--- src/rtl/mp_arbiter.sv ---
// Round-robin arbiter with burst hold sharing one multiplier among NREQ requesters.
// Optional per-requester grant counters enabled by defining MP_ARBITER_STATS_EN.
module mp_arbiter #(
  parameter int NREQ       = 3,
  parameter int MP_LATENCY = 2,
  parameter int BURST_MAX  = 4
) (
  input  logic                 clk,
  input  logic                 rst,
  input  logic [NREQ-1:0]      req_i,
  input  logic [24*NREQ-1:0]   mpcand_i,
  input  logic [16*NREQ-1:0]   mplier_i,
  output logic [NREQ-1:0]      gnt_o,
  output logic [23:0]          mpcand_o,
  output logic [15:0]          mplier_o,
  input  logic [23:0]          mprod_i,
  output logic [23:0]          prod_o,
  output logic [NREQ-1:0]      prod_valid_o
`ifdef MP_ARBITER_STATS_EN
  ,
  output logic [16*NREQ-1:0]   grant_cnt_o
`endif
);

  localparam int IDX_W = (NREQ > 1) ? $clog2(NREQ) : 1;
  localparam int CNT_W = 4;
  localparam logic [CNT_W-1:0] BURST_LIM = CNT_W'(BURST_MAX);
  localparam logic [IDX_W-1:0] LAST_IDX  = IDX_W'(NREQ - 1);

  logic [IDX_W-1:0] last_owner;
  logic [CNT_W-1:0] burst_cnt;
  logic             gnt_any;
  logic [IDX_W-1:0] gnt_idx;

  // burst_cnt of zero means the previous cycle was idle, so no owner is held
  always_comb begin : arb_search
    int               cand;
    logic [IDX_W-1:0] cand_idx;
    gnt_any  = 1'b0;
    gnt_idx  = last_owner;
    cand     = 0;
    cand_idx = '0;
    if (!rst) begin
      if ((burst_cnt != '0) && (burst_cnt < BURST_LIM) && req_i[last_owner]) begin
        gnt_any = 1'b1;
      end else begin
        for (int i = 1; i <= NREQ; i++) begin
          cand = int'(last_owner) + i;
          if (cand >= NREQ) cand = cand - NREQ;
          cand_idx = IDX_W'(cand);
          if (!gnt_any && req_i[cand_idx]) begin
            gnt_any = 1'b1;
            gnt_idx = cand_idx;
          end
        end
      end
    end
  end

  assign gnt_o = gnt_any ? (NREQ'(1) << gnt_idx) : '0;

  always_comb begin
    mpcand_o = '0;
    mplier_o = '0;
    for (int k = 0; k < NREQ; k++) begin
      if (gnt_o[k]) begin
        mpcand_o = mpcand_i[24*k +: 24];
        mplier_o = mplier_i[16*k +: 16];
      end
    end
  end

  always_ff @(posedge clk) begin
    if (rst) begin
      last_owner <= LAST_IDX;
      burst_cnt  <= '0;
    end else if (!gnt_any) begin
      burst_cnt <= '0;
    end else begin
      last_owner <= gnt_idx;
      if ((gnt_idx == last_owner) && (burst_cnt != '0)) begin
        if (burst_cnt < BURST_LIM) burst_cnt <= burst_cnt + 1'b1;
      end else begin
        burst_cnt <= CNT_W'(1);
      end
    end
  end

  // ---- tag pipeline: grant travels alongside the multiplier latency ----
  logic [NREQ-1:0] vld_p [MP_LATENCY];

  always_ff @(posedge clk) begin
    if (rst) begin
      for (int s = 0; s < MP_LATENCY; s++) vld_p[s] <= '0;
    end else begin
      vld_p[0] <= gnt_o;
      for (int s = 1; s < MP_LATENCY; s++) vld_p[s] <= vld_p[s-1];
    end
  end

  assign prod_valid_o = rst ? '0 : vld_p[MP_LATENCY-1];
  assign prod_o       = mprod_i;

`ifdef MP_ARBITER_STATS_EN
  logic [15:0] grant_cnt [NREQ];

  always_ff @(posedge clk) begin
    if (rst) begin
      for (int k = 0; k < NREQ; k++) grant_cnt[k] <= '0;
    end else begin
      for (int k = 0; k < NREQ; k++) begin
        if (gnt_o[k] && (grant_cnt[k] != 16'hFFFF)) grant_cnt[k] <= grant_cnt[k] + 16'd1;
      end
    end
  end

  for (genvar g = 0; g < NREQ; g++) begin : g_cnt_out
    assign grant_cnt_o[16*g +: 16] = grant_cnt[g];
  end
`endif

endmodule

--- config.mk ---
export PLATFORM = asap7
export DESIGN_NAME = mp_arbiter
export DESIGN_NICKNAME = d
export VERILOG_FILES = /design/src/rtl/mp_arbiter.sv
export SDC_FILE = /design/constraint.sdc
export NUM_CORES = 1
export LEC_CHECK = 0
export BUFFER_PORTS_ARGS = -buffer_cell BUFx2_ASAP7_75t_R
export CAP_MARGIN = 10
export CORE_UTILIZATION = 31
export CORNER = WC
export CTS_CLUSTER_SIZE = 24
export DETAILED_ROUTE_END_ITERATION = 7
export PLACE_DENSITY_LB_ADDON = 0.2
export SLEW_MARGIN = 30
export SYNTH_ARGS = -nofsm -noshare
export SYNTH_HDL_FRONTEND = slang
export SYNTH_SLANG_ARGS = --single-unit
export TNS_END_PERCENT = 5
--- constraint.sdc ---
# times in ps, capacitances in fF
create_clock -name clk -period 500 [get_ports clk]
set_input_delay 25 -clock clk [delete_from_list [all_inputs] [get_ports clk]]
set_output_delay 25 -clock clk [all_outputs]
set_load 2 [all_outputs]
--- asap7_excerpts/config.mk ---
# Some lines of asap7/config.mk
# A value set with ?= is a default, which the design's own settings replace.
export DONT_USE_CELLS          = *x1p*_ASAP7* *xp*_ASAP7*
export DONT_USE_CELLS          += SDF* ICG*
export IO_PLACER_H             ?= M4
export IO_PLACER_V             ?= M5
export MIN_ROUTING_LAYER       ?= M2
export MIN_CLK_ROUTING_LAYER   ?= M4
export MAX_ROUTING_LAYER       ?= M7
--- asap7_excerpts/tech.lef ---
# Some lines of asap7/lef/asap7_tech_1x_201209.lef
LAYER M1
  TYPE ROUTING ;
  DIRECTION VERTICAL ;
  PITCH 0.036 ;
  WIDTH 0.018 ;
END M1
LAYER M2
  TYPE ROUTING ;
  DIRECTION HORIZONTAL ;
  WIDTH 0.018 ;
  PITCH 0.045 0.036 ;
END M2
LAYER M3
  TYPE ROUTING ;
  DIRECTION VERTICAL ;
  PITCH 0.036 ;
  WIDTH 0.018 ;
END M3
LAYER M4
  TYPE ROUTING ;
  DIRECTION HORIZONTAL ;
  PITCH 0.048 ;
  WIDTH 0.024 ;
END M4
LAYER M5
  TYPE ROUTING ;
  DIRECTION VERTICAL ;
  PITCH 0.048 ;
  WIDTH 0.024 ;
END M5
LAYER M6
  TYPE ROUTING ;
  DIRECTION HORIZONTAL ;
  PITCH 0.064 ;
  WIDTH 0.032 ;
END M6
LAYER M7
  TYPE ROUTING ;
  DIRECTION VERTICAL ;
  PITCH 0.064 ;
  WIDTH 0.032 ;
  TYPE ROUTING ;
  DIRECTION VERTICAL ;
END M7
# Some lines of asap7/lef/asap7sc7p5t_28_R_1x_220121a.lef
SITE asap7sc7p5t
  CLASS CORE ;
  SIZE 0.054 BY 0.270 ;
END asap7sc7p5t
--- asap7_excerpts/setRC.tcl ---
# Some lines of asap7/setRC.tcl
# Resistance in kohm and capacitance in fF, per um of wire. Final timing uses extracted values instead.
set_layer_rc -layer M2 -resistance 4.62311E-02 -capacitance 1.84542E-01
set_layer_rc -layer M3 -resistance 3.63251E-02 -capacitance 1.53955E-01
set_layer_rc -layer M4 -resistance 2.03083E-02 -capacitance 1.89434E-01
set_layer_rc -layer M5 -resistance 1.93005E-02 -capacitance 1.71593E-01
set_layer_rc -layer M6 -resistance 1.18619E-02 -capacitance 1.76146E-01
set_layer_rc -layer M7 -resistance 1.25311E-02 -capacitance 1.47030E-01
set_wire_rc -signal -resistance 3.23151E-02 -capacitance 1.73323E-01
set_wire_rc -clock -resistance 5.13971E-02 -capacitance 1.44549E-01
--- asap7_excerpts/cells.lib ---
/* Parts of the Liberty data used for synthesis and timing (excerpt, values as in the source).
   Cells: for some kinds of gate, the type with the most instances after synthesis of run 1. Some
   cells of the worst setup path after synthesis of run 1 are included. Delay tables are given for
   some arcs of that path. The other tables are samples, cut to their first index points. All files
   have the units and conditions of the first. Other cells, attributes and tables are omitted. */
/* asap7/lib/NLDM/asap7sc7p5t_AO_RVT_SS_nldm_211120.lib.gz */
library (asap7sc7p5t_AO_RVT_SS_nldm_211120) {
  delay_model : table_lookup;
  capacitive_load_unit (1,ff);
  leakage_power_unit : "1pW";
  time_unit : "1ps";
  voltage_unit : "1V";
  nom_temperature : 100;
  nom_voltage : 0.63;
  operating_conditions (PVT_0P63V_100C) {
    process : 1;
    temperature : 100;
    voltage : 0.63;
  }
  lu_table_template (delay_template_7x7_x1) {
    variable_1 : input_net_transition;
    variable_2 : total_output_net_capacitance;
  }
  cell (AO21x1_ASAP7_75t_R) {
    area : 0.08748;
    leakage_power () {
      value : 1595.57;
    }
    pin (Y) {
      direction : output;
      function : "(A1 * A2) + (B)";
      max_capacitance : 46.08;
      timing () {
        related_pin : "A1";
        timing_sense : positive_unate;
        timing_type : combinational;
        cell_fall (delay_template_7x7_x1) {
          index_1 ("5, 10, 20, 40, 80, 160, 320");
          index_2 ("0.72, 1.44, 2.88, 5.76, 11.52, 23.04, 46.08");
          values ( \
            "29.6565, 34.2718, 42.2126, 56.7013, 84.7795, 140.547, 251.876", \
            "31.0481, 35.7188, 43.6294, 58.1717, 86.1846, 141.979, 253.294", \
            "33.9511, 38.566, 46.5066, 61.0042, 89.1069, 144.897, 256.216", \
            "39.9389, 44.5827, 52.5318, 67.0777, 95.1715, 150.938, 262.283", \
            "48.8057, 53.6596, 61.813, 76.6121, 104.773, 160.547, 271.89", \
            "60.6474, 65.8104, 74.2481, 89.0821, 117.506, 173.534, 284.867", \
            "76.6073, 82.1976, 91.075, 106.172, 134.459, 190.638, 302.371" \
          );
        }
      }
    }
    pin (A1) {
      direction : input;
      capacitance : 0.514506;
      rise_capacitance : 0.514506;
      fall_capacitance : 0.50706;
    }
    pin (A2) {
      direction : input;
      capacitance : 0.528252;
      rise_capacitance : 0.528014;
      fall_capacitance : 0.528252;
    }
    pin (B) {
      direction : input;
      capacitance : 0.529141;
      rise_capacitance : 0.525341;
      fall_capacitance : 0.529141;
    }
  }
}
/* asap7/lib/NLDM/asap7sc7p5t_INVBUF_RVT_SS_nldm_220122.lib.gz */
library (asap7sc7p5t_INVBUF_RVT_SS_nldm_211120) {
  lu_table_template (delay_template_7x7_x1) {
    variable_1 : input_net_transition;
    variable_2 : total_output_net_capacitance;
  }
  cell (BUFx2_ASAP7_75t_R) {
    area : 0.0729;
    leakage_power () {
      value : 1885.9;
    }
    pin (Y) {
      direction : output;
      function : "A";
      max_capacitance : 92.16;
    }
    pin (A) {
      direction : input;
      capacitance : 0.5065;
      rise_capacitance : 0.5065;
      fall_capacitance : 0.506375;
    }
  }
  cell (BUFx4f_ASAP7_75t_R) {
    area : 0.11664;
    pin (Y) {
      direction : output;
      function : "A";
      max_capacitance : 184.32;
      timing () {
        related_pin : "A";
        timing_sense : positive_unate;
        timing_type : combinational;
        cell_fall (delay_template_7x7_x1) {
          index_1 ("5, 10, 20, 40, 80, 160, 320");
          index_2 ("2.88, 5.76, 11.52, 23.04, 46.08, 92.16, 184.32");
          values ( \
            "26.1504, 30.6915, 38.5073, 52.9436, 81.122, 137.164, 249.021", \
            "27.8293, 32.3854, 40.1994, 54.6388, 82.803, 138.869, 250.723", \
            "31.4615, 36.0107, 43.8242, 58.2815, 86.4843, 142.525, 254.375", \
            "38.3985, 42.9951, 50.8029, 65.0973, 93.2747, 149.293, 261.172", \
            "48.8847, 53.7715, 61.8424, 76.4233, 104.356, 160.37, 272.261", \
            "62.7543, 67.9813, 76.5821, 91.3971, 119.476, 175.221, 286.27", \
            "80.4485, 86.4202, 95.6443, 110.902, 139.19, 195.069, 306.917" \
          );
        }
      }
    }
    pin (A) {
      direction : input;
      capacitance : 0.948612;
      rise_capacitance : 0.948612;
      fall_capacitance : 0.947817;
    }
  }
}
/* asap7/lib/NLDM/asap7sc7p5t_OA_RVT_SS_nldm_211120.lib.gz */
library (asap7sc7p5t_OA_RVT_SS_nldm_211120) {
  cell (OA211x2_ASAP7_75t_R) {
    area : 0.11664;
    leakage_power () {
      value : 2244.72;
    }
    pin (Y) {
      direction : output;
      function : "(A1 * B * C) + (A2 * B * C)";
      max_capacitance : 92.16;
    }
    pin (A1) {
      direction : input;
      capacitance : 0.452518;
      rise_capacitance : 0.450054;
      fall_capacitance : 0.452518;
    }
    pin (A2) {
      direction : input;
      capacitance : 0.481403;
      rise_capacitance : 0.481403;
      fall_capacitance : 0.480953;
    }
    pin (B) {
      direction : input;
      capacitance : 0.364942;
      rise_capacitance : 0.364942;
      fall_capacitance : 0.359935;
    }
    pin (C) {
      direction : input;
      capacitance : 0.375156;
      rise_capacitance : 0.375156;
      fall_capacitance : 0.368269;
    }
  }
}
/* asap7/lib/NLDM/asap7sc7p5t_SIMPLE_RVT_SS_nldm_211120.lib.gz */
library (asap7sc7p5t_SIMPLE_RVT_SS_nldm_211120) {
  power_lut_template (power_template_7x7_x1) {
    variable_1 : input_transition_time;
    variable_2 : total_output_net_capacitance;
  }
  cell (AND2x2_ASAP7_75t_R) {
    area : 0.08748;
    leakage_power () {
      value : 2258.46;
    }
    pin (Y) {
      direction : output;
      function : "(A * B)";
      max_capacitance : 92.16;
      internal_power () {
        related_pin : "B";
        rise_power (power_template_7x7_x1) {
          index_1 ("5, 10, 20");
          index_2 ("1.44, 2.88");
          values ( \
            "0.138848, 0.144898", \
            "0.13715, 0.142799", \
            "0.133599, 0.138831" \
          );
        }
      }
    }
    pin (A) {
      direction : input;
      capacitance : 0.447496;
      rise_capacitance : 0.447496;
      fall_capacitance : 0.437154;
    }
    pin (B) {
      direction : input;
      capacitance : 0.490388;
      rise_capacitance : 0.489888;
      fall_capacitance : 0.490388;
    }
  }
}
### Word-level counts from Yosys, hierarchy flattened

Memory sizes are Yosys's and may differ from the RTL's.
Index checks and enable logic that the tools add are counted.

* input bits: 149
* bits in registers: 6
* output and inout bits: 70
* word-level logic and storage cells: 82
* memories: 1
* bits in writable memories: 6

Memories
* vld_p: words 2, width 3, read ports 2, clocked after memory_dff 0, write ports 2, RTL line 90 `logic [NREQ-1:0] vld_p [MP_LATENCY];`

* reduce and logical (&&, ||, !) cells: 10
* bitwise logic cells: 4
* magnitude comparators: 8
* shift-type cells: 1
* add/sub/neg operators: 7
* equality and inequality tests: 2
* mux-type cells: 46

Operators by type and width (number)
* 2-to-1 mux 24 bit: 3
* 2-to-1 mux 16 bit: 3
* 2-to-1 mux 2 bit: 14
* 2-to-1 mux 1 bit: 18
* < comparator 2 x 3 -> 1 bit, second input constant: 4
* 2-to-1 mux 3 bit: 4
* >= comparator 3 x 2 -> 1 bit, second input constant: 3
* binary-select mux 1 bit (select 2 bit): 4
* adder 2 x 2 -> 3 bit, second input constant: 2
* subtractor 2 bit, second input constant: 3
* logical AND 1 bit: 5
* adder 4 x 1 -> 4 bit, second input constant: 1
* < comparator 4 x 3 -> 1 bit, second input constant: 1
* nonzero test 4 bit: 1
* adder 2 x 1 -> 3 bit, second input constant: 1
* OR reduction 3 bit: 1
* << shifter 1 x 2 -> 3 bit, first input constant: 1
* == test 2 bit: 1
* logical NOT 1 bit: 2
* inequality test 2 bit, second input constant: 1
* inverter 1 bit: 2
* bitwise OR 1 bit: 2
* OR reduction 2 bit: 1

### Longest topological paths before layout

Gate-level depths: netlist of run 1.

* depth after elaboration: 25
* mapped depth: 9
* gate-level depth less buffers: 6

### Worst setup path before layout of run 1

Ideal clock, no wire load.

* path kind: register to output
* start point: register last_owner[0]
* end point: output mpcand_o[0]
* cell stages (with the launch flop): 10
* arrival: 490.3 ps
* slack: -15.3 ps
* data required time: 475.0 ps
* buffers on the path: 4
* cells stage by stage: DFFHQNx1 -> BUFx3 -> OA21x2 -> OA211x2 -> BUFx2 -> OR2x6 -> BUFx4f -> AO21x1 -> OA211x2 -> BUFx3

* cells in the longest elaborated chain, start to end: 25
* elaborated cells on any way between the ends: 50
* classes of those cells: add/sub (6); order compare (3); shift (1); mux (35); reduce/logical (5)

Ends and longest elaborated chain
* start: declaration: RTL line 30 `logic [IDX_W-1:0] last_owner;`
* start signal: assignment: RTL line 80 `last_owner <= gnt_idx;`
* adder 2 x 1 -> 3 bit: RTL line 48 `cand = int'(last_owner) + i;`
* >= comparator 3 x 2 -> 1 bit / subtractor 2 bit (equally long branches): RTL line 49 `if (cand >= NREQ) cand = cand - NREQ;`
* 2-to-1 mux 2 bit: RTL line 49
* 2-to-1 mux 2 bit: RTL line 44 `if ((burst_cnt != '0) && (burst_cnt < BURST_LIM) && req_i[last_owner]) begin`
* 2-to-1 mux 2 bit: RTL line 43 `if (!rst) begin`
* binary-select mux 1 bit (select 2 bit): RTL line 51 `if (!gnt_any && req_i[cand_idx]) begin`
* 2-to-1 mux 1 bit (not written as such): RTL line 51
* 2-to-1 mux 1 bit: RTL line 51
* [8 not listed]
* logical AND 1 bit: RTL line 51
* 2-to-1 mux 2 bit: RTL line 51
* 2-to-1 mux 2 bit: RTL line 44
* 2-to-1 mux 2 bit: RTL line 43
* << shifter 1 x 2 -> 3 bit: RTL line 60 `assign gnt_o = gnt_any ? (NREQ'(1) << gnt_idx) : '0;`
* 2-to-1 mux 3 bit (*): RTL line 60
* 2-to-1 mux 24 bit (2 in series): RTL line 66 `if (gnt_o[k]) begin`
* 2-to-1 mux 24 bit (*): RTL line 66
* end: declaration: RTL line 14 `output logic [23:0] mpcand_o,`

Every way passes the cells marked *; elsewhere a longest branch is shown, timed or not. The select of a mux whose other input is x is not followed.

### Final worst setup path of run 1

* start point: register last_owner[0]
* end point: output mplier_o[9]

* cells in the longest elaborated chain, start to end: 25
* elaborated cells on any way between the ends: 50
* classes of those cells: add/sub (6); order compare (3); shift (1); mux (35); reduce/logical (5)

Ends and longest elaborated chain
* adder 2 x 1 -> 3 bit: RTL line 48
* >= comparator 3 x 2 -> 1 bit / subtractor 2 bit (equally long branches): RTL line 49
* 2-to-1 mux 2 bit: RTL line 49
* 2-to-1 mux 2 bit: RTL line 44
* 2-to-1 mux 2 bit: RTL line 43
* binary-select mux 1 bit (select 2 bit): RTL line 51
* 2-to-1 mux 1 bit (not written as such): RTL line 51
* 2-to-1 mux 1 bit: RTL line 51
* [8 not listed]
* logical AND 1 bit: RTL line 51
* 2-to-1 mux 2 bit: RTL line 51
* 2-to-1 mux 2 bit: RTL line 44
* 2-to-1 mux 2 bit: RTL line 43
* << shifter 1 x 2 -> 3 bit: RTL line 60
* 2-to-1 mux 3 bit (*): RTL line 60
* 2-to-1 mux 16 bit (2 in series): RTL line 66
* 2-to-1 mux 16 bit (*): RTL line 66
* end: declaration: RTL line 15 `output logic [15:0] mplier_o,`

Marks and branches as above.

### The excerpt's cells in the synthesized netlist of run 1

Cells by type
* AND2x2: number 81, total area 7.086 µm²
* BUFx2: number 65, total area 4.738 µm²
* AO21x1: number 44, total area 3.849 µm²
* OA211x2: number 43, total area 5.016 µm²
* BUFx4f: number 3, total area 0.350 µm²
* types not in the excerpt (22): number 242, total area 31.376 µm²
* total: number 478, total area 52.415 µm²

### Worst setup path after synthesis of run 1, arc by arc

Ideal clock, no wire load.

* path kind: register to output
* clock arrival at the launching flip-flop: 0.0 ps

Arcs
* DFFHQNx1: pins CLK to QN, edge in and out rise to fall, input transition 0.0 ps, fanout 5, load 3.46 fF, arc delay 92.3 ps
* BUFx3: pins A to Y, edge in and out fall to fall, input transition 60.3 ps, fanout 10, load 8.14 fF, arc delay 55.9 ps
* OA21x2: pins A1 to Y, edge in and out fall to fall, input transition 35.2 ps, fanout 1, load 0.48 fF, arc delay 40.0 ps
* OA211x2: pins A2 to Y, edge in and out fall to fall, input transition 13.3 ps, fanout 1, load 0.51 fF, arc delay 46.9 ps
* BUFx2: pins A to Y, edge in and out fall to fall, input transition 19.7 ps, fanout 10, load 8.28 fF, arc delay 51.8 ps
* OR2x6: pins B to Y, edge in and out fall to fall, input transition 47.6 ps, fanout 4, load 3.96 fF, arc delay 51.3 ps
* BUFx4f: pins A to Y, edge in and out fall to fall, input transition 20.4 ps, fanout 10, load 5.07 fF, arc delay 35.1 ps
* AO21x1: pins A1 to Y, edge in and out fall to fall, input transition 20.0 ps, fanout 1, load 0.37 fF, arc delay 31.7 ps
* OA211x2: pins C to Y, edge in and out fall to fall, input transition 12.3 ps, fanout 1, load 0.59 fF, arc delay 53.9 ps
* BUFx3: pins A to Y, edge in and out fall to fall, input transition 20.1 ps, fanout 1, load 2.00 fF, arc delay 31.5 ps

* arrival: 490.3 ps
* data required time: 475.0 ps
* slack: -15.3 ps

==> run metrics, run 1 <==
post-detail-place hpwl=1.26 mm; M2 wire length=594 microns; fraction of layout cells with a size suffix above 1=63.4%; CP bufs+invs=3; Req. time, crit path=475 ps; arrival time worst endpoint=583 ps; Hold Fails Final Rpt=0; NetSw=121 uW; DRC=0; Pins Over Slew Limit=0; Final setup viols=44; sequential power share=9.7%; pre-CTS WS=-53.2 ps; failing checks=setup timing; Crit Path Category=reg -> out; Max-Cap Viols=0; status=complete, but fails checks; clk root buf=BUFx4; Mapped Avg Cell Area=0.110 sq um; worst-case clock buffer depth=2; VDD IR max=0.966 mV; Die Ht=15.0 microns; register clock-pin slew on the reported worst setup and hold paths=25 ps; Power per Cell Area=4350 nW/um^2; clock group share of total power=6.0%; drt pass-1 iters=4; Ports=219; M4 wire length=175 microns; port buffer count=170; YS warnings=1; Slew HR=54.0%; via count=5075; TritonCTS clock tree=built; # H-tree levels=1; setup ws final=-108 ps; number of vias per cell=7.47; register area share after synthesis=6.68%; CP most frequent cell=OA211x2; final wirelength=1.67 mm; total CTS buffers=3; syn_nets=627; starting density of the core=31.9%; crit path launch=last_owner[0]; Final Cycle Share=122%; RSZ-0062 raised after global routing=true; critical path peak fanout=20; Mapped Area=52.4 sq um; fin nets=735; Worst Hold Launch=rst; Comb power frac=84.4%; RR Startpoint=last_owner[0]; first-pass GRT wire length=2.52 mm; core area=164 sq um; Avg WL per Cell=2.46 microns; Overflow after GRT=0; Setup Skew=1.63 ps; initial DRC count=171; final core utilization=40.1%; Crit path largest cell delay=120 ps; Final Cell Area=66.0 sq um; Tightest Pin Transition=147 ps; Synth cell types=27; vias in the first global route=4851; synthesized instance count=478; M3 WL post-DR=786 microns; routability cong.=0.583; worst hold path class=in -> reg; CP Cell Sequence=BUFx12f, OA21x2, OA211x2, BUFx3, OR2x6, AO21x1, OA211x2, BUFx2; CP Capture Type=output pin; slowest CP cell=DFFHQNx3; Synth-to-Final Area Change=25.8%; dpl cell area=62.4 sq um; largest net degree at the start of global routing=41; internal power=165 uW; Sink Count=12; GRT Overall Usage=8.59%; die width=15.0 microns; Cell Rows=47; Net Sw Frac=42.3%; die area=225 sq um; Yosys reg bits=12; post-route minimum period=608 ps; Clk Latency, worst-skew pair=68 ps; ANT cells=0; Detail Route Antenna Nets=0; hold_ws=18.8 ps; delay-heaviest family, CP=compound AO/OA/AOI/OAI gates; P_leak=0.875 uW; fmax=1650 MHz; crit start category=flip-flop
-- cell usage after synthesis --
cell type / count / area share (%)
AND2x2: 81 / 14
BUFx2: 65 / 9.0
BUFx3: 47 / 7.8
AO21x1: 44 / 7.3
OA211x2: 43 / 9.6
AOI21x1: 42 / 9.3
AO221x1: 40 / 11
AOI211x1: 40 / 13
NOR2x1: 13 / 2.2
DFFHQNx1: 12 / 6.7
OA21x2: 9 / 1.8
INVx1: 8 / 0.67
NAND2x1: 7 / 1.2
OR3x1: 5 / 0.83
AND3x1: 3 / 0.50
BUFx4f: 3 / 0.67
BUFx6f: 2 / 0.56
OAI21x1: 2 / 0.45
OR2x2: 2 / 0.33
OR4x1: 2 / 0.39
XNOR2x2: 2 / 0.61
AOI221x1: 1 / 0.39
INVx2: 1 / 0.11
NOR2x2: 1 / 0.28
NOR3x2: 1 / 0.56
OA31x2: 1 / 0.42
OR2x6: 1 / 0.33
-- timing repair --
action                                  in CTS  in global routing
hold buffers                                 1                  0
pin swaps                                    5                 22
endpoints found under the hold margin        3                  0
gates cloned                                 3                  0
resized for setup                           12                 70
endpoints found under the setup margin      49                 49
setup buffers                                2                  0
-- per-stage QoR --
| step | setup TNS (ps) | instances | power [uW] |
|---|---|---|---|
| final | -4275 | 679 | 287 |
| after global routing | -4940 | 679 | 300 |
| after CTS | -4486 | 679 | 272 |
| after detailed placement | -2225 | 669 | 250 |
| after global placement | -1847 | 667 | 247 |
| after floorplan | -520 | 478 | 219 |
-- per-layer routing --
layer	global-route usage, %	vias to the layer above
M1	-	1925
M2	18.3	2622
M3	17.7	374
M5	3.06	4
M4	2.56	150
M6	0.0848	0
M7	0	-
-- worst register-to-register path, stage by stage, from the launching register on --
cell,delay [ps]
DFFHQNx3,120
OR4x1,64
OA31x2,48
OA211x2,77
BUFx6f,44
OA21x2,39
AO21x2,47
BUFx3,33
NOR2x1,16
-- cell families (layout without fill, tap and decap cells) --
logic type                Yosys count  count (layout)  share of synthesized area, %
AOI/OAI and AO/OA                 222             223                          53.7
xor gates and xnor gates            2               2                         0.612
buffers and inverters             126             231                          18.9
DFF                                12              12                          6.68
and+or+nand+nor                   116             117                          20.1
-- cell usage in the layout, fill, tap and decap left out, types with 7 or more instances in the layout --
cell	n
NAND2x1	7
AOI211x1	40
DFFHQNx1	10
INVx1	7
AO221x1	40
AO21x1	42
OA21x2	9
BUFx6f	40
NOR2x1	13
BUFx2	154
AOI21x1	42
BUFx3	23
OA211x2	44
AND2x2	81
-- state kept, by name (all words and copies together), names as in the netlist --
signal and flops:
last_owner 2, vld_p 6, burst_cnt 4
-- worst paths after layout --
path	cells past startpoint	slack (ps)	end
setup / recovery	8	-108	mplier_o[9]
hold / removal	3	19	vld_p[0][5]
setup reg to reg	8	-8	vld_p[0][2]
hold reg to reg	1	73	vld_p[0][4]
-- power by group through the flow --
| stage | combinational [uW] | sequential, uW | clock [uW] |
|---|---|---|---|
| after floorplan | 190 | 28.5 | 0 |
| after global placement | 218 | 28.3 | 0 |
| after detailed placement | 222 | 28.3 | 0 |
| after CTS | 227 | 27.6 | 17.4 |
| after global routing | 254 | 27.8 | 18.3 |
| final | 242 | 27.7 | 17.1 |
-- area by class of cell --
class	count	area, sq um
well taps	94	2.74
fillers	885	98.5
multi-input cells	342	39.3
clock buffers	4	0.379
inverters	9	0.437
repair buffers	218	19.5
flip-flops and latches	12	3.54
Power figures use the tool's default switching activity.
==> run 2, diff against run 1 <==
--- a/config.mk
+++ b/config.mk
@@ -7,6 +7,7 @@
 export LEC_CHECK = 0
 export BUFFER_PORTS_ARGS = -buffer_cell BUFx2_ASAP7_75t_R
 export CAP_MARGIN = 10
+export CORE_MARGIN = 2.5
 export CORE_UTILIZATION = 31
 export CORNER = WC
 export CTS_CLUSTER_SIZE = 24
==> run 2 against run 1 <==
The run still ends with setup timing unresolved. Clock skew up 1.3 ps. Flip-flop and latch count unchanged. Register-to-register slack worse by 28 ps. Utilization is 1.4 points higher. Setup slack worse by 6.6 ps. Sequential share of layout area is 0.18 points lower. Global-route usage fell by 1.8 points. Largest cell class unchanged.
==> run metrics, run 2 (synthesis results as in run 1) <==
status=complete, but fails checks (unchanged); failing checks=setup timing (unchanged); Top reg by flops=vld_p (unchanged); Synth-to-Final Area Change=30.3% (was 25.8%); vias in the first global route=4931 (was 4851); via count=5241 (was 5075); Final Cell Area=68.3 sq um (was 66.0 sq um); Max-Cap Viols=0 (unchanged); Overflow after GRT=0 (unchanged); Net Sw Frac=41.5% (was 42.3%); Pins Over Slew Limit=0 (unchanged); CP Capture Type=output pin (unchanged); fin nets=744 (was 735); CP Cell Sequence=OR4x1, OA31x2, OA211x2, BUFx6f, OR2x6, AO21x1, OA211x2, BUFx6f (was BUFx12f, OA21x2, OA211x2, BUFx3, OR2x6, AO21x1, OA211x2, BUFx2); Crit path largest cell delay=118 ps (was 120 ps); max reg flops=6 (unchanged); M3 WL post-DR=855 microns (was 786 microns); Detail Route Antenna Nets=0 (unchanged); largest net degree at the start of global routing=41 (unchanged); Crit Path Category=reg -> out (unchanged); TritonCTS clock tree=built (unchanged); commonest cells after routing, fill and taps aside=151 x BUFx2, 81 x AND2x2, 48 x BUFx6f, 44 x OA211x2, 43 x AO21x1 (was 154 x BUFx2, 81 x AND2x2, 44 x OA211x2, 42 x AOI21x1, 42 x AO21x1); largest registers=vld_p (6), burst_cnt (4), last_owner (2) (unchanged); routability cong.=0.547 (was 0.583); Req. time, crit path=475 ps (about the same); critical path peak fanout=7 (was 20); VDD IR max=1.04 mV (was 0.966 mV); Tightest Pin Transition=165 ps (was 147 ps); pre-CTS WS=-40.4 ps (was -53.2 ps); Hold Fails Final Rpt=0 (unchanged); internal power=178 uW (was 165 uW); fillers=874 (was 885); fraction of layout cells with a size suffix above 1=63.8% (was 63.4%); initial DRC count=179 (was 171); setup ws final=-114 ps (was -108 ps); register clock-pin slew on the reported worst setup and hold paths=25 ps (about the same); Final setup viols=49 (was 44); P_leak=0.938 uW (was 0.875 uW); worst hold path class=in -> reg (unchanged); Avg WL per Cell=2.93 microns (was 2.46 microns); ANT cells=0 (unchanged); starting density of the core=31.9% (unchanged); port buffer count=170 (unchanged); NetSw=127 uW (was 121 uW); arrival time worst endpoint=590 ps (was 583 ps); delay-heaviest family, CP=compound AO/OA/AOI/OAI gates (unchanged); Clk Latency, worst-skew pair=69 ps (was 68 ps); first-pass GRT wire length=2.80 mm (was 2.52 mm); hold_ws=19.4 ps (was 18.8 ps); total CTS buffers=3 (unchanged); Final Cycle Share=123% (was 122%); Power per Cell Area=4470 nW/um^2 (was 4350 nW/um^2); crit start category=flip-flop (unchanged); final wirelength=2.02 mm (was 1.67 mm); Ports=219 (unchanged); sequential power share=9.1% (was 9.7%); setup TNS=-4720 ps (was -4275 ps); CP bufs+invs=2 (was 3); RSZ-0062 raised after global routing=true (unchanged); Sink Count=12 (unchanged); Die Ht=18.0 microns (was 15.0 microns); post-detail-place hpwl=1.52 mm (was 1.26 mm); Cell Rows=47 (unchanged); drt pass-1 iters=4 (unchanged); DRC=0 (unchanged); core area=164 sq um (unchanged); fmax=1630 MHz (was 1650 MHz); Slew HR=48.4% (was 54.0%); clk root buf=BUFx4 (unchanged); worst-case clock buffer depth=2 (unchanged); GRT Overall Usage=6.77% (was 8.59%); Comb power frac=84.8% (was 84.4%); number of vias per cell=7.62 (was 7.47); die width=18.0 microns (was 15.0 microns); slowest CP cell=DFFHQNx3 (unchanged); dpl cell area=62.0 sq um (was 62.4 sq um); most common cell after layout, fill and taps aside=BUFx2 (unchanged); Setup Skew=2.94 ps (was 1.63 ps); M2 wire length=675 microns (was 594 microns); post-route minimum period=614 ps (was 608 ps); # H-tree levels=1 (unchanged); clock group share of total power=6.1% (was 6.0%); M4 wire length=235 microns (was 175 microns); die area=324 sq um (was 225 sq um)
run 2: cell types whose count changed in the layout (fill, tap and decap cells not counted), moves of 2 or more:
cell,before,now
OR2x6,2,8
BUFx12f,2,4
BUFx4f,0,3
BUFx5,0,2
BUFx6f,40,48
BUFx3,23,14
BUFx2,154,151
run 2: path summary, 6_finish.rpt:
path / startpoint / endpoint / slack (ps) / cells past startpoint
hold / removal: rst / vld_p[0][3] / 19 / 3
hold reg to reg: vld_p[0][0] / vld_p[0][3] / 73 / 1
setup / recovery: last_owner[0] / mpcand_o[17] / -114 / 8
setup reg to reg: last_owner[0] / vld_p[0][0] / -36 / 9
run 2: per-stage QoR:
step	instances	utilization (%)	power, uW
after floorplan	478	-	219
after global placement	668	37.7	248
after detailed placement	668	37.7	249
after CTS	675	39.3	283
after global routing	688	41.5	319
final	688	41.5	305
run 2: cell type report:
type	instances	area (sq um)	area share, %
clock buffers	4	0.423	0.619
inverters	9	0.423	0.619
multi-input cells	348	40.4	59.2
flip-flops and latches	12	3.54	5.19
well taps	94	2.74	4.01
repair buffers	221	20.7	30.4
run 2: layer usage:
metal | up-vias | global-route usage, % | part of all wire, %
M7 | - | 0 | 0
M4 | 171 | 3.00 | 12
M5 | 8 | 5.05 | 12
M1 | 1949 | - | -
M2 | 2716 | 13.5 | 33
M6 | 0 | 0.0757 | 0
M3 | 397 | 11.9 | 42
run 2: worst min-delay path, cell delays in order:
cell and delay, ps:
BUFx2 19, BUFx2 43, NOR2x1 21
run 2: power groups by stage:
stage | Combinational, uW | Sequential [uW] | Clock [uW]
CTS | 236 | 27.7 | 19.4
global placement | 219 | 28.5 | 0
floorplan | 190 | 28.5 | 0
global route | 272 | 27.8 | 20.0
finish | 259 | 27.7 | 18.8
detailed placement | 221 | 28.5 | 0
run 2: what timing repair did:
action,4_1_cts,5_1_grt
hold buffers,1,0
pin swaps,28,43
setup buffers,0,5
gates cloned,2,8
resized for setup,55,58
hold endpoints to repair,3,0
setup endpoints to repair,48,51
==> run 3, diff against run 2 <==
--- a/config.mk
+++ b/config.mk
@@ -10,6 +10,7 @@
 export CORE_MARGIN = 2.5
 export CORE_UTILIZATION = 31
 export CORNER = WC
+export CTS_BUF_LIST = BUFx4_ASAP7_75t_R BUFx8_ASAP7_75t_R
 export CTS_CLUSTER_SIZE = 24
 export DETAILED_ROUTE_END_ITERATION = 7
 export PLACE_DENSITY_LB_ADDON = 0.2
==> run 3 against run 2 <==
Combinational power hardly changed. Critical path type unchanged. The flow still finishes with violations (setup timing). Via count decreased by 0.19%. Worst hold slack improved by 0.62 ps. Setup slack better by 1.3 ps.
==> run metrics, run 3 (synthesis results as in run 1) <==
status=complete, but fails checks (unchanged); failing checks=setup timing (unchanged); commonest cells after routing, fill and taps aside=149 x BUFx2, 81 x AND2x2, 48 x BUFx6f, 44 x OA211x2, 43 x AO21x1 (was 151 x BUFx2, 81 x AND2x2, 48 x BUFx6f, 44 x OA211x2, 43 x AO21x1); Req. time, crit path=475 ps (about the same); fin nets=742 (was 744); vias in the first global route=4932 (was 4931); Non-Filler Instances=686 (was 688); Slew HR=48.1% (was 48.4%); VDD IR max=1.04 mV (about the same); die width=18.0 microns (unchanged); Hold Fails Final Rpt=0 (unchanged); CP Capture Type=output pin (unchanged); largest net degree at the start of global routing=41 (unchanged); ANT cells=0 (unchanged); most common cell after layout, fill and taps aside=BUFx2 (unchanged); TritonCTS clock tree=built (unchanged); final core utilization=41.4% (was 41.5%); die area=324 sq um (unchanged); number of vias per cell=7.63 (was 7.62); register clock-pin slew on the reported worst setup and hold paths=25 ps (about the same); RSZ-0062 raised after global routing=true (unchanged); routability cong.=0.547 (unchanged); worst hold path class=in -> reg (unchanged); post-route minimum period=613 ps (was 614 ps); GRT Overall Usage=6.77% (about the same); Power per Cell Area=4490 nW/um^2 (was 4470 nW/um^2); P_leak=0.934 uW (was 0.938 uW); total CTS buffers=3 (unchanged); Final Cycle Share=123% (about the same); drt pass-1 iters=4 (unchanged); core area=164 sq um (unchanged); Cell Rows=47 (unchanged); fraction of layout cells with a size suffix above 1=63.7% (was 63.8%); post-detail-place hpwl=1.52 mm (unchanged); Pins Over Slew Limit=0 (unchanged); Final setup viols=48 (was 49); Tightest Pin Transition=166 ps (was 165 ps); DP Cell Count=668 (unchanged); worst-case clock buffer depth=2 (unchanged); starting density of the core=31.9% (unchanged); first-pass GRT wire length=2.80 mm (unchanged); Crit Path Category=reg -> out (unchanged); critical path peak fanout=7 (unchanged); Die Ht=18.0 microns (unchanged); # H-tree levels=1 (unchanged); Ports=219 (unchanged); fillers=876 (was 874); initial DRC count=156 (was 179); clk root buf=BUFx4 (unchanged); final wirelength=2.00 mm (was 2.02 mm); via count=5231 (was 5241); pre-CTS WS=-40.4 ps (unchanged); DRC=0 (unchanged); setup ws final=-113 ps (was -114 ps); port buffer count=170 (unchanged); largest registers=vld_p (6), burst_cnt (4), last_owner (2) (unchanged); crit start category=flip-flop (unchanged); Overflow after GRT=0 (unchanged); Sink Count=12 (unchanged); Detail Route Antenna Nets=0 (unchanged); fmax=1630 MHz (about the same); arrival time worst endpoint=588 ps (was 590 ps); Top reg by flops=vld_p (unchanged); Synth-to-Final Area Change=29.8% (was 30.3%); Max-Cap Viols=0 (unchanged); max reg flops=6 (unchanged); Avg WL per Cell=2.92 microns (was 2.93 microns); Setup Skew=2.65 ps (was 2.94 ps); setup TNS=-4717 ps (was -4720 ps); Clk Latency, worst-skew pair=69 ps (about the same)
[run 3: metal layers]
layer	vias up	track usage (%)	wire length, microns
M7	-	0	0
M6	0	0.0757	0
M4	172	2.98	229
M5	8	5.00	246
M2	2725	13.6	675
M3	382	11.9	848
M1	1944	-	-
[run 3: area by class of cell]
class	instances	area (sq um)	area share, %
Clock buffer	4	0.481	0.707
Inverter	9	0.423	0.621
Multi-Input combinational cell	347	40.2	59.0
Sequential cell	12	3.54	5.21
Tap cell	94	2.74	4.03
Timing Repair Buffer	220	20.7	30.4
[run 3: worst max-delay path, cell delays in order, from the launching register on]
cell	delay, ps
DFFHQNx3	118
OR4x1	63
OA31x2	45
OA211x2	74
BUFx6f	45
OR2x6	49
AO21x1	35
OA211x2	59
BUFx6f	29
[run 3: final timing paths]
path | startpoint | end | slack, ps | cells past startpoint
max | last_owner[0] | mpcand_o[15] | -113 | 8
min reg2reg | vld_p[0][0] | vld_p[0][3] | 73 | 1
min | rst | vld_p[0][3] | 20 | 3
max reg2reg | last_owner[0] | vld_p[0][0] | -33 | 9
[run 3: where the power goes]
part           total, uW  internal [uW]  switching [uW]
sequential          27.7           26.4            1.29
clock               21.0           13.6            7.37
combinational        257            139             117
total                305            179             126
[run 3: timing repair]
item	in CTS	in global routing
gates cloned	2	6
setup buffers	0	5
pin swaps	25	44
resized for setup	53	60
hold buffers	1	0
endpoints found under the hold margin	3	0
setup endpoints to repair	48	51
[run 3: through the flow]
step | total power, uW | cell area, sq um | hold WS, ps
global route | 319 | 68.0 | 23.3
CTS | 285 | 64.7 | 21.2
global placement | 248 | 62.0 | 50.0
detailed placement | 249 | 62.0 | 50.0
finish | 305 | 68.0 | 20.1
floorplan | 219 | 52.6 | 65.6
